==> config.mk <==
export PLATFORM = ihp-sg13g2
export DESIGN_NAME = jtkiwi_gfxrom_arb
export DESIGN_NICKNAME = d
export VERILOG_FILES = /design/src/rtl/jtkiwi_arb_pkg.sv /design/src/rtl/jtkiwi_arb_slot.sv /design/src/rtl/jtkiwi_gfxrom_arb.sv
export SDC_FILE = /design/constraint.sdc
export NUM_CORES = 1
export LEC_CHECK = 0
export ABC_CLOCK_PERIOD_IN_PS = 3600
export BUFFER_PORTS_ARGS = -buffer_cell sg13g2_buf_1
export CAP_MARGIN = 20
export CORE_MARGIN = 18
export CORE_UTILIZATION = 55
export CTS_BUF_LIST = sg13g2_buf_8
export DETAILED_ROUTE_END_ITERATION = 10
export GPL_TIMING_DRIVEN = 0
export PLACE_DENSITY = 0.93
export SETUP_SLACK_MARGIN = 0.1
export SLEW_MARGIN = 10
export SYNTH_ARGS = -nofsm -noshare
export SYNTH_HDL_FRONTEND = slang
export SYNTH_SLANG_ARGS = --single-unit
==> constraint.sdc <==
create_clock -name clk -period 3.6 [get_ports clk]
set_clock_uncertainty 0.05 [all_clocks]
set_input_delay 0.72 -clock clk [delete_from_list [all_inputs] [get_ports clk]]
set_output_delay 0.72 -clock clk [all_outputs]
set_load 0.02 [all_outputs]
==> src/rtl/jtkiwi_arb_pkg.sv <==
// Shared types and widths for the gfx ROM arbiter: FSM states, channel indices
// and the ROM-word to SDRAM-word address mapping.
package jtkiwi_arb_pkg;
   localparam int ROM_AW = 18;
   localparam int SD_AW  = 22;

   localparam logic CH_SCR = 1'b0;
   localparam logic CH_OBJ = 1'b1;

   typedef enum logic [1:0] {
      IDLE = 2'd0,
      REQ  = 2'd1,
      WAIT = 2'd2
   } arb_state_t;

   // A 32-bit ROM word spans two 16-bit SDRAM words; the sum wraps at 2^22.
   function automatic logic [SD_AW-1:0] rom2sd(input logic [ROM_AW-1:0] tag,
                                               input logic [SD_AW-1:0]  offset);
      logic [SD_AW-1:0] word_s;
      word_s = {3'b000, tag, 1'b0};
      return word_s + offset;
   endfunction
endpackage

==> src/rtl/jtkiwi_arb_slot.sv <==
// One-entry read cache for a single ROM channel: tag, valid bit and data word,
// with hit/miss decode against the live request address.
module jtkiwi_arb_slot
   import jtkiwi_arb_pkg::*;
(
   input  logic              rst,
   input  logic              clk,
   input  logic              cs,
   input  logic [ROM_AW-1:0] addr,
   input  logic              we,
   input  logic [ROM_AW-1:0] fill_tag,
   input  logic [31:0]       fill_data,
   output logic              hit,
   output logic              miss,
   output logic [31:0]       data
);
   logic [ROM_AW-1:0] tag_r;
   logic              valid_r;
   logic [31:0]       data_r;

   // Cache entry update: cleared by reset, overwritten on every fill.
   always_ff @(posedge clk) begin
      if (rst) begin
         tag_r   <= {ROM_AW{1'b0}};
         valid_r <= 1'b0;
         data_r  <= 32'd0;
      end else if (we) begin
         tag_r   <= fill_tag;
         valid_r <= 1'b1;
         data_r  <= fill_data;
      end else begin
         tag_r   <= tag_r;
         valid_r <= valid_r;
         data_r  <= data_r;
      end
   end

   assign hit  = cs & valid_r & (tag_r == addr);
   assign miss = cs & ~hit;
   assign data = data_r;
endmodule

==> src/rtl/jtkiwi_gfxrom_arb.sv <==
// Two-channel (scroll/object) ROM read arbiter onto a single SDRAM port with a
// one-entry cache per channel. Define JTKIWI_ARB_STATS_EN for miss counters.
module jtkiwi_gfxrom_arb
   import jtkiwi_arb_pkg::*;
#(
   parameter logic [SD_AW-1:0] SCR_OFFSET = 22'h00_0000,
   parameter logic [SD_AW-1:0] OBJ_OFFSET = 22'h10_0000
)(
   input  logic              rst,
   input  logic              clk,
   input  logic [ROM_AW-1:0] scr_addr,
   input  logic              scr_cs,
   output logic [31:0]       scr_data,
   output logic              scr_ok,
   input  logic [ROM_AW-1:0] obj_addr,
   input  logic              obj_cs,
   output logic [31:0]       obj_data,
   output logic              obj_ok,
   output logic [SD_AW-1:0]  sdram_addr,
   output logic              sdram_req,
   input  logic              sdram_ack,
   input  logic              sdram_rdy,
   input  logic [31:0]       sdram_din,
   input  logic [7:0]        debug_bus,
   output logic [7:0]        st_dout
);
   arb_state_t        state_r;
   logic              ch_r;
   logic              last_gnt_r;
   logic [ROM_AW-1:0] tag_r;
   logic [SD_AW-1:0]  sdram_addr_r;
   logic              sdram_req_r;

   logic              scr_hit_s, scr_miss_s, obj_hit_s, obj_miss_s;
   logic              grant_s, gnt_s, fill_s;
   logic [ROM_AW-1:0] gnt_tag_s;
   logic [SD_AW-1:0]  gnt_addr_s;

   jtkiwi_arb_slot u_scr (
      .rst      (rst),
      .clk      (clk),
      .cs       (scr_cs),
      .addr     (scr_addr),
      .we       (fill_s & (ch_r == CH_SCR)),
      .fill_tag (tag_r),
      .fill_data(sdram_din),
      .hit      (scr_hit_s),
      .miss     (scr_miss_s),
      .data     (scr_data)
   );

   jtkiwi_arb_slot u_obj (
      .rst      (rst),
      .clk      (clk),
      .cs       (obj_cs),
      .addr     (obj_addr),
      .we       (fill_s & (ch_r == CH_OBJ)),
      .fill_tag (tag_r),
      .fill_data(sdram_din),
      .hit      (obj_hit_s),
      .miss     (obj_miss_s),
      .data     (obj_data)
   );

   // Round-robin pick: on a tie the channel not served last goes first.
   always_comb begin
      gnt_s      = CH_SCR;
      gnt_tag_s  = scr_addr;
      gnt_addr_s = rom2sd(scr_addr, SCR_OFFSET);
      grant_s    = (state_r == IDLE) & (scr_miss_s | obj_miss_s);
      if (scr_miss_s && (!obj_miss_s || last_gnt_r == CH_OBJ)) begin
         gnt_s = CH_SCR;
      end else begin
         gnt_s      = CH_OBJ;
         gnt_tag_s  = obj_addr;
         gnt_addr_s = rom2sd(obj_addr, OBJ_OFFSET);
      end
   end

   // rdy only counts once the request has been accepted (same-cycle ack allowed).
   assign fill_s = sdram_rdy & ((state_r == WAIT) | ((state_r == REQ) & sdram_ack));

   // Request sequencer.
   always_ff @(posedge clk) begin
      if (rst) begin
         state_r      <= IDLE;
         ch_r         <= CH_SCR;
         last_gnt_r   <= CH_OBJ;
         tag_r        <= {ROM_AW{1'b0}};
         sdram_addr_r <= {SD_AW{1'b0}};
         sdram_req_r  <= 1'b0;
      end else begin
         case (state_r)
            IDLE: begin
               if (grant_s) begin
                  ch_r         <= gnt_s;
                  last_gnt_r   <= gnt_s;
                  tag_r        <= gnt_tag_s;
                  sdram_addr_r <= gnt_addr_s;
                  sdram_req_r  <= 1'b1;
                  state_r      <= REQ;
               end
            end
            REQ: begin
               if (sdram_ack) begin
                  sdram_req_r <= 1'b0;
                  state_r     <= sdram_rdy ? IDLE : WAIT;
               end
            end
            WAIT: begin
               if (sdram_rdy) state_r <= IDLE;
            end
            default: begin
               sdram_req_r <= 1'b0;
               state_r     <= IDLE;
            end
         endcase
      end
   end

   assign sdram_addr = sdram_addr_r;
   assign sdram_req  = sdram_req_r;
   assign scr_ok     = scr_hit_s;
   assign obj_ok     = obj_hit_s;

`ifdef JTKIWI_ARB_STATS_EN
   logic [15:0] scr_cnt_r, obj_cnt_r;
   logic [7:0]  st_r;
   logic        unused_s;

   assign unused_s = ^debug_bus[7:2];

   // Saturating per-channel grant counters and the byte-select readout.
   always_ff @(posedge clk) begin
      if (rst) begin
         scr_cnt_r <= 16'd0;
         obj_cnt_r <= 16'd0;
         st_r      <= 8'd0;
      end else begin
         if (grant_s && gnt_s == CH_SCR && scr_cnt_r != 16'hFFFF) scr_cnt_r <= scr_cnt_r + 16'd1;
         if (grant_s && gnt_s == CH_OBJ && obj_cnt_r != 16'hFFFF) obj_cnt_r <= obj_cnt_r + 16'd1;
         case (debug_bus[1:0])
            2'd0:    st_r <= scr_cnt_r[7:0];
            2'd1:    st_r <= scr_cnt_r[15:8];
            2'd2:    st_r <= obj_cnt_r[7:0];
            2'd3:    st_r <= obj_cnt_r[15:8];
            default: st_r <= 8'd0;
         endcase
      end
   end

   assign st_dout = st_r;
`else
   logic unused_s;

   assign unused_s = ^debug_bus;
   assign st_dout  = 8'd0;
`endif
endmodule

==> flow_metrics.env, run 1 <==
export IMPL_rsz0062_at_grt="no"
export IMPL_fin_setup_tns_ps=0
export IMPL_dpl_hpwl_um=22490
export IMPL_taps=0
export IMPL_io_buffers=158
export IMPL_die_x_um=180.0
export IMPL_insertion_delay_ps=300
export IMPL_ys_seq_area_share_pct=53.70
export IMPL_vias_per_cell=5.658
export IMPL_num_vias=6235
export IMPL_postRouteAntennaNets=0
export IMPL_combPwrFrac_pct=7.3
export IMPL_cts_tree="done"
export IMPL_wl_metal4_um=1648
export IMPL_nets=1183
export IMPL_grt_overflow_total=0
export IMPL_yosys_warnings=1
export IMPL_wl_metal3_um=11850
export IMPL_drive_gt1_share_pct=5.898
export IMPL_cts_root_buf="buf_8"
export IMPL_antenna_found_initial=0
export IMPL_drt_iter0_drc=398
export IMPL_place_area_mm2=0.01389
export IMPL_slew_viol_final=0
export IMPL_grt_max_degree=17
export IMPL_drc_errors=0
export IMPL_routed_wl_um=28330
export IMPL_clk_path_buf_depth=3
export IMPL_wl_per_cell_um=25.70
export IMPL_clkTransAtPathRegs_ps=20
export IMPL_ir_drop_v=0.007868
export IMPL_post_cts_setup_buffer_count=0
export IMPL_max_freq_mhz=407.0
export IMPL_ctsHoldBuffers=0
export IMPL_numCtsBuffers=49
export IMPL_power_density_mw_per_mm2=245.7
export IMPL_layout_common_cells="buf_1, nand2_1, dfrbpq_1, tiehi, a21oi_1"
export IMPL_cts_resized=0
export IMPL_n_fill_cell=890
export IMPL_setup_viol=0
export IMPL_clockPowerShare_pct=39.5
export IMPL_wl_metal2_um=14780
export IMPL_critical_path_class="primary input to flop"
export IMPL_synthTopCellsByArea="dfrbpq_1, nand2_1, a21oi_1, a221oi_1, xnor2_1"
export IMPL_arrival_ps=2560
export IMPL_antenna_cells=0
export IMPL_synth_top_area_share_pct=53.70
export IMPL_drv_cap=0
export IMPL_final_hold_viol_count=0
export IMPL_crit_fanout=8
export IMPL_critPathRequiredTime_ps=3700
export IMPL_startpoint_type="primary input"
export IMPL_syn2layout_area_growth_pct=32.24
export IMPL_drv_fanout=1
export IMPL_gp_congestion=0.5631
export IMPL_total_power_mw=3.705
export IMPL_final_util_pct=75.12
export IMPL_cts_sinks=125
export IMPL_dpl_cell_count=1048
export IMPL_p_seq_share_pct=53.2
export IMPL_final_cells=1102
export IMPL_num_rows=37
export IMPL_syn_area_per_cell_um2=16.18
export IMPL_dieArea_mm2=0.03240
export IMPL_p_leak_nw=402.5
export IMPL_firstDrtPassIters=4
export IMPL_end_kind="flop"
export IMPL_synth_top_area_cell="dfrbpq_1"
export IMPL_ys_ff_latch=125
export IMPL_syn_inst=705
export IMPL_synth_area_mm2=0.01140
export IMPL_grt_total_usage_pct=11.80
export IMPL_p_sw_uw=672.4
export IMPL_dieHeight_um=180.0
export IMPL_synthDistinctLibCells=30
export IMPL_max_slew_margin_pct=90.59
export IMPL_violations="max-fanout violations"
export IMPL_h_tree_depth=5
export IMPL_grt_pass1_vias=6237
export IMPL_status="complete, but fails checks"
export IMPL_final_common_cell="buf_1"
export IMPL_period_needed_ps=2457
export IMPL_start_util_pct=56.81
export IMPL_core_area_mm2=0.02007
export IMPL_fin_crit_sh_pct=68.26
export IMPL_ios=179
export IMPL_p_sw_share_pct=18.15
export IMPL_internal_power_mw=3.032
export IMPL_post_route_cell_area_mm2=0.01508
export IMPL_hp_class="flop to flop"
export IMPL_grt_pass1_wl_um=42710
export IMPL_worst_pin_slew_ps=236.0
-- area by class of cell --
| class | count | area [um2] | area share [%] |
|---|---|---|---|
| inverters | 22 | 119.8 | 0.7941 |
| multi-input cells | 486 | 4480 | 29.71 |
| clock buffers | 49 | 1156 | 7.665 |
| tie cells | 136 | 987.0 | 6.546 |
| plain buffers | 70 | 665.9 | 4.416 |
| repair buffers | 211 | 1531 | 10.16 |
| flip-flops and latches | 125 | 6124 | 40.61 |
| clock inverters | 3 | 16.33 | 0.1083 |
-- critical path, cell delays in order --
cell and delay, ps:
buf_1 70, xnor2_1 130, nand4_1 140, nor4_1 180, buf_2 130, buf_1 150, a21oi_1 190, nor2_2 100
buf_8 90, buf_1 200, buf_8 140, buf_1 180, a221oi_1 140
-- worst paths after layout --
path | slack, ps | end | start | cells after the start
hold / removal | 240 | u_scr.data[1] | u_scr.data[1] | 2
setup / recovery | 1140 | tag_r[15] | scr_addr[16] | 13
setup reg to reg | 1430 | tag_r[15] | u_scr.tag_r[3] | 12
hold reg to reg | 240 | u_scr.data[1] | u_scr.data[1] | 2
-- Yosys cell counts (all sizes together) --
master,n
a21o,2
a21oi,124
a221oi,36
and2,3
and3,3
and4,1
buf,70
dfrbpq,125
inv,22
mux2,1
nand2,223
nand2b,2
nand3,1
nand3b,1
nand4,16
nor2,4
nor2b,2
nor3,5
nor4,3
o21ai,21
or2,1
or4,1
tiehi,1
tielo,1
xnor2,36
-- registers in the layout, summed over array words and instances, names as in the netlist --
name	flops
u_obj.data	32
u_scr.data	32
u_obj.tag_r	18
u_scr.tag_r	18
tag_r	17
sdram_addr	2
state_r	2
last_gnt_r	1
sdram_req	1
u_obj.valid_r	1
u_scr.valid_r	1
-- power groups by stage --
| stage | clock network, mW | logic, mW | registers, mW |
|---|---|---|---|
| finish | 1.46 | 0.271 | 1.97 |
| CTS | 1.47 | 0.265 | 1.97 |
| global route | 1.53 | 0.298 | 1.98 |
| floorplan | 0 | 0.138 | 2.00 |
| detailed placement | 0 | 0.262 | 1.98 |
| global placement | 0 | 0.243 | 1.98 |
-- metal layers --
layer | GRT usage, % | vias to the layer above | part of all wire [%]
Metal4 | 0.8528 | 4 | 5.8
Metal3 | 17.11 | 243 | 42
Metal5 | 0 | - | 0.17
Metal1 | - | 3151 | -
Metal2 | 30.85 | 2837 | 52
-- cells by family (layout without fill, tap and decap cells) --
group           Yosys count  count (layout)  share of synthesized area (%)
compound gates          183             183                          16.34
other cells               2             136                         0.1273
flops                   125             125                          53.70
simple gates            266             266                          18.20
xor+xnor                 36              36                          4.582
buf+inv                  92             355                          6.889
mux                       1               1                         0.1591
-- through the flow --
step	worst slack [ps]	hold slack, ps
after floorplan	1516	219.1
after global placement	1225	231.7
after detailed placement	910.6	239.8
after CTS	1159	247.6
after global routing	1020	253.5
final	1143	244.2
No activity file was read; power rests on OpenSTA's default activity.
==> run 2: changes to the inputs <==
Settings changed: ABC_AREA set to 1, ABC_CLOCK_PERIOD_IN_PS 3600 to 2400, PLACE_DENSITY 0.93 to 0.92.
Clock period 3.6 ns to 2.4 ns, I/O delays scaled along.
==> flow_metrics.env, run 2 <==
export IMPL_status="complete, but fails checks"
export IMPL_violations="max-fanout violations"
export IMPL_core_area_mm2=0.02117
export IMPL_grt_pass1_vias=6376
export IMPL_start_util_pct=56.81
export IMPL_arrival_ps=2280
export IMPL_ctsHoldBuffers=0
export IMPL_h_tree_depth=5
export IMPL_path_cells="buf_1, xnor2_1, nand2_1, nor2_2, nand2_2, nor2_2, nand2_2, nand2_2, nand2b_2, buf_16, buf_1, buf_16, buf_1, nand2_2, nand2_2, nor2_2, nor2_2"
export IMPL_ys_ff_latch=125
export IMPL_nets=1261
export IMPL_firstDrtPassIters=4
export IMPL_rsz0062_at_grt="no"
export IMPL_drive_gt1_share_pct=13.98
export IMPL_dieHeight_um=183.9
export IMPL_ir_drop_v=0.008835
export IMPL_drt_iter0_drc=492
export IMPL_grt_overflow_total=0
export IMPL_synthDistinctLibCells=29
export IMPL_vias_per_cell=5.475
export IMPL_yosys_top_cells_count="dfrbpq_1, o21ai_1, a21oi_1"
export IMPL_final_common_cell="buf_1"
export IMPL_syn_area_per_cell_um2=15.16
export IMPL_dpl_hpwl_um=24250
export IMPL_grt_max_degree=17
export IMPL_startpoint_type="primary input"
export IMPL_io_buffers=158
export IMPL_fin_crit_sh_pct=89.47
export IMPL_gp_congestion=0.5507
export IMPL_drv_fanout=1
export IMPL_period_needed_ps=2147
export IMPL_max_slew_margin_pct=85.32
export IMPL_synth_top_area_cell="dfrbpq_1"
export IMPL_yosys_warnings=1
export IMPL_num_vias=6461
export IMPL_die_x_um=183.9
export IMPL_regToRegSetupSlack_ps=320
export IMPL_taps=0
export IMPL_numCtsBuffers=49
export IMPL_place_area_mm2=0.01446
export IMPL_antenna_found_initial=0
export IMPL_worst_pin_slew_ps=368.0
export IMPL_critPathRequiredTime_ps=2530
export IMPL_power_density_mw_per_mm2=379.6
export IMPL_setup_viol=0
export IMPL_wl_per_cell_um=25.50
export IMPL_max_stage_delay_ps=300
export IMPL_dieArea_mm2=0.03380
export IMPL_drc_errors=0
export IMPL_clkTransAtPathRegs_ps=20
export IMPL_insertion_delay_ps=300
export IMPL_post_route_cell_area_mm2=0.01563
export IMPL_postRouteAntennaNets=0
export IMPL_cp_slowest_cell="buf_1"
export IMPL_routed_wl_um=30090
export IMPL_antenna_cells=0
export IMPL_final_util_pct=73.83
export IMPL_p_leak_nw=452.2
export IMPL_ios=179
export IMPL_max_freq_mhz=465.7
export IMPL_n_fill_cell=934
export IMPL_grt_pass1_wl_um=45300
export IMPL_synth_top_area_share_pct=50.93
export IMPL_hp_class="flop to flop"
export IMPL_final_hold_viol_count=0
export IMPL_drv_cap=0
export IMPL_cpMostUsedCell="nand2_2"
export IMPL_ys_seq_area_share_pct=50.93
export IMPL_post_cts_setup_buffer_count=0
export IMPL_layout_common_cells="buf_1, dfrbpq_1, tiehi, o21ai_1, a21oi_1"
export IMPL_final_cells=1180
export IMPL_yosysMostFrequentCell="dfrbpq_1"
export IMPL_grt_total_usage_pct=11.99
export IMPL_cts_sinks=125
export IMPL_cts_tree="done"
export IMPL_end_kind="flop"
export IMPL_dpl_cell_count=1128
export IMPL_cts_root_buf="buf_8"
export IMPL_syn2layout_area_growth_pct=29.97
export IMPL_clk_path_buf_depth=3
export IMPL_crit_fanout=8
export IMPL_synthTopCellsByArea="dfrbpq_1, o21ai_1, a21oi_1, inv_1, nor2_2"
export IMPL_num_rows=38
export IMPL_slew_viol_final=0
export IMPL_cts_resized=0
export IMPL_total_power_mw=5.933
export IMPL_synth_area_mm2=0.01202
export IMPL_syn_inst=793
export IMPL_ys_flop_type="dfrbpq_1"
export IMPL_critical_path_class="primary input to flop"
-- run 2: cell families after synthesis --
kind of cell	Yosys count	synth area share, %
buffers and inverters	183	11.47
XOR/XNOR	22	2.656
AO/OA/AOI/OAI	237	17.97
AND/OR/NAND/NOR	224	16.86
other	2	0.1207
flip-flops	125	50.93
-- run 2: layout make-up --
| type | count | area [um2] | share of cell area [%] |
|---|---|---|---|
| tie cells | 136 | 987.0 | 6.316 |
| inverters | 127 | 738.5 | 4.725 |
| multi-input cells | 483 | 4507 | 28.84 |
| clock buffers | 49 | 1156 | 7.396 |
| plain buffers | 56 | 640.5 | 4.098 |
| flip-flops and latches | 125 | 6124 | 39.19 |
| repair buffers | 201 | 1459 | 9.335 |
| clock inverters | 3 | 16.33 | 0.1045 |
-- run 2: path summary, 6_finish.rpt --
check / from / to / depth (start not counted)
hold reg to reg: u_obj.data[28] / u_obj.data[28] / 2
setup / recovery: scr_addr[5] / tag_r[16] / 17
setup reg to reg: u_scr.tag_r[5] / tag_r[16] / 16
hold / removal: u_obj.data[28] / u_obj.data[28] / 2
-- run 2: layer usage --
layer	wire (um)	global-route usage [%]	share of wire, %	up-vias
Metal1	-	-	-	3269
Metal2	15410	31.06	51	2892
Metal3	12710	17.56	42	296
Metal4	1963	1.012	6.5	4
Metal5	13	0	0.043	-
-- run 2: metrics by stage --
stage	setup slack [ps]	hold WS [ps]	TNS, ps
3_3_place_gp	437.2	222.8	0
4_1_cts	291.2	235.1	0
6_report	252.8	233.4	0
3_5_place_dp	-1.980	227.9	-1.980
5_1_grt	132.0	243.5	0
2_1_floorplan	705.5	223.4	0
-- run 2: critical path: cells and delay by family --
family / cells / cell delay [ps]
xor gates and xnor gates: 1 / 180
and+or+nand+nor: 11 / 740
buffers and inverters: 5 / 870
-- run 2: power breakdown --
part           switching, mW  internal, mW
combinational          0.415         0.226
clock                  0.719          1.49
sequential            0.0708          3.01
==> run 3: changes to the inputs <==
Settings changed: CTS_BUF_LIST sg13g2_buf_8 to not set.
==> flow_metrics.env, run 3 (synthesis results as in run 2) <==
export IMPL_status="complete, but fails checks"
export IMPL_violations="max-fanout violations"
export IMPL_h_tree_depth=5
export IMPL_syn2layout_area_growth_pct=32.87
export IMPL_busiest_layer="Metal2"
export IMPL_antenna_found_initial=0
export IMPL_total_power_mw=6.500
export IMPL_io_buffers=158
export IMPL_routed_wl_um=30320
export IMPL_max_slew_margin_pct=85.67
export IMPL_dpl_hpwl_um=24250
export IMPL_grt_max_degree=17
export IMPL_clkTransAtPathRegs_ps=20
export IMPL_clk_path_buf_depth=3
export IMPL_p_leak_nw=442.7
export IMPL_num_rows=38
export IMPL_die_x_um=183.9
export IMPL_postRouteAntennaNets=0
export IMPL_vias_per_cell=5.546
export IMPL_drv_cap=0
export IMPL_startpoint_type="flop"
export IMPL_final_util_pct=75.48
export IMPL_critical_path_class="flop to flop"
export IMPL_num_vias=6544
export IMPL_cts_root_buf="buf_8"
export IMPL_numCtsBuffers=49
export IMPL_fin_setup_tns_ps=0
export IMPL_ir_drop_v=0.008565
export IMPL_period_needed_ps=2110
export IMPL_power_density_mw_per_mm2=406.9
export IMPL_start_util_pct=56.81
export IMPL_final_cells=1180
export IMPL_worst_pin_slew_ps=359.4
export IMPL_dieArea_mm2=0.03380
export IMPL_final_hold_viol_count=0
export IMPL_setup_viol=0
export IMPL_drive_gt1_share_pct=13.98
export IMPL_grt_overflow_total=0
export IMPL_final_common_cell="buf_1"
export IMPL_arrival_ps=2300
export IMPL_nets=1261
export IMPL_grt_pass1_wl_um=45400
export IMPL_grt_metal2_usage_pct=31.56
export IMPL_cts_sinks=125
export IMPL_grt_use_metal3_pct=17.49
export IMPL_grt_pass1_vias=6371
export IMPL_antenna_cells=0
export IMPL_grt_util_metal4_pct=0.8124
export IMPL_drt_iter0_drc=422
export IMPL_cts_resized=0
export IMPL_post_cts_setup_buffer_count=0
export IMPL_fin_crit_sh_pct=87.90
export IMPL_drv_fanout=1
export IMPL_taps=0
export IMPL_insertion_delay_ps=370
export IMPL_dpl_cell_count=1128
export IMPL_n_fill_cell=895
export IMPL_wl_per_cell_um=25.70
export IMPL_grt_total_usage_pct=12.04
export IMPL_dieHeight_um=183.9
export IMPL_layout_common_cells="buf_1, dfrbpq_1, tiehi, o21ai_1, a21oi_1"
export IMPL_gp_congestion=0.5507
export IMPL_drc_errors=0
export IMPL_crit_fanout=8
export IMPL_ctsHoldBuffers=0
export IMPL_cts_tree="done"
export IMPL_hp_class="primary input to flop"
export IMPL_rsz0062_at_grt="no"
export IMPL_max_freq_mhz=474.0
export IMPL_slew_viol_final=0
export IMPL_firstDrtPassIters=4
export IMPL_finalWorstSetupSlack_ps=290.4
export IMPL_core_area_mm2=0.02117
export IMPL_critPathRequiredTime_ps=2590
export IMPL_end_kind="flop"
export IMPL_dpl_worst_slack_ps=-1.980
export IMPL_ios=179
## run 3: per-layer routing
metal | up-vias | routed length, um
Metal1 | 3269 | -
Metal2 | 2945 | 15590
Metal3 | 325 | 12710
Metal4 | 5 | 1981
Metal5 | - | 44
## run 3: through the flow
stage	hold slack [ps]	instance area, um2
3_5_place_dp	227.9	14460
4_1_cts	194.0	15980
6_report	205.5	15980
3_3_place_gp	222.8	14140
5_1_grt	204.9	15980
2_1_floorplan	223.4	13000
## run 3: final cells by class
type	instances	area, um2	area share (%)
clock buffer	49	1504	9.415
sequential	125	6124	38.33
multi-input combinational	483	4507	28.21
inverter	127	738.5	4.622
tie	136	987.0	6.178
timing repair buffer	201	1459	9.131
buffer	56	640.5	4.009
clock inverter	3	16.33	0.1022
## run 3: report_power, final
group / internal (mW) / switching (mW)
Sequential: 3.01 / 0.0709
Combinational: 0.226 / 0.416
Clock: 1.98 / 0.803
Total: 5.21 / 1.29
## run 3: worst paths after layout
check / start / end / slack (ps) / cells past startpoint
max: u_scr.tag_r[17] / tag_r[16] / 290 / 16
min: sdram_rdy / state_r[1] / 210 / 2
min reg2reg: u_obj.data[30] / u_obj.data[30] / 230 / 2
max reg2reg: u_scr.tag_r[17] / tag_r[16] / 290 / 16
## run 3: worst max-delay path, cell delays in order (launching register included)
cell and delay, ps:
dfrbpq_1 190, xnor2_1 210, nand2_1 110, nor2_2 70, nand2_2 50, nor2_2 60, nand2_2 60, nand2_2 50
nand2b_2 110, buf_16 80, buf_1 290, buf_16 160, buf_1 240, nand2_2 110, nand2_2 50, nor2_2 40
nor2_2 40
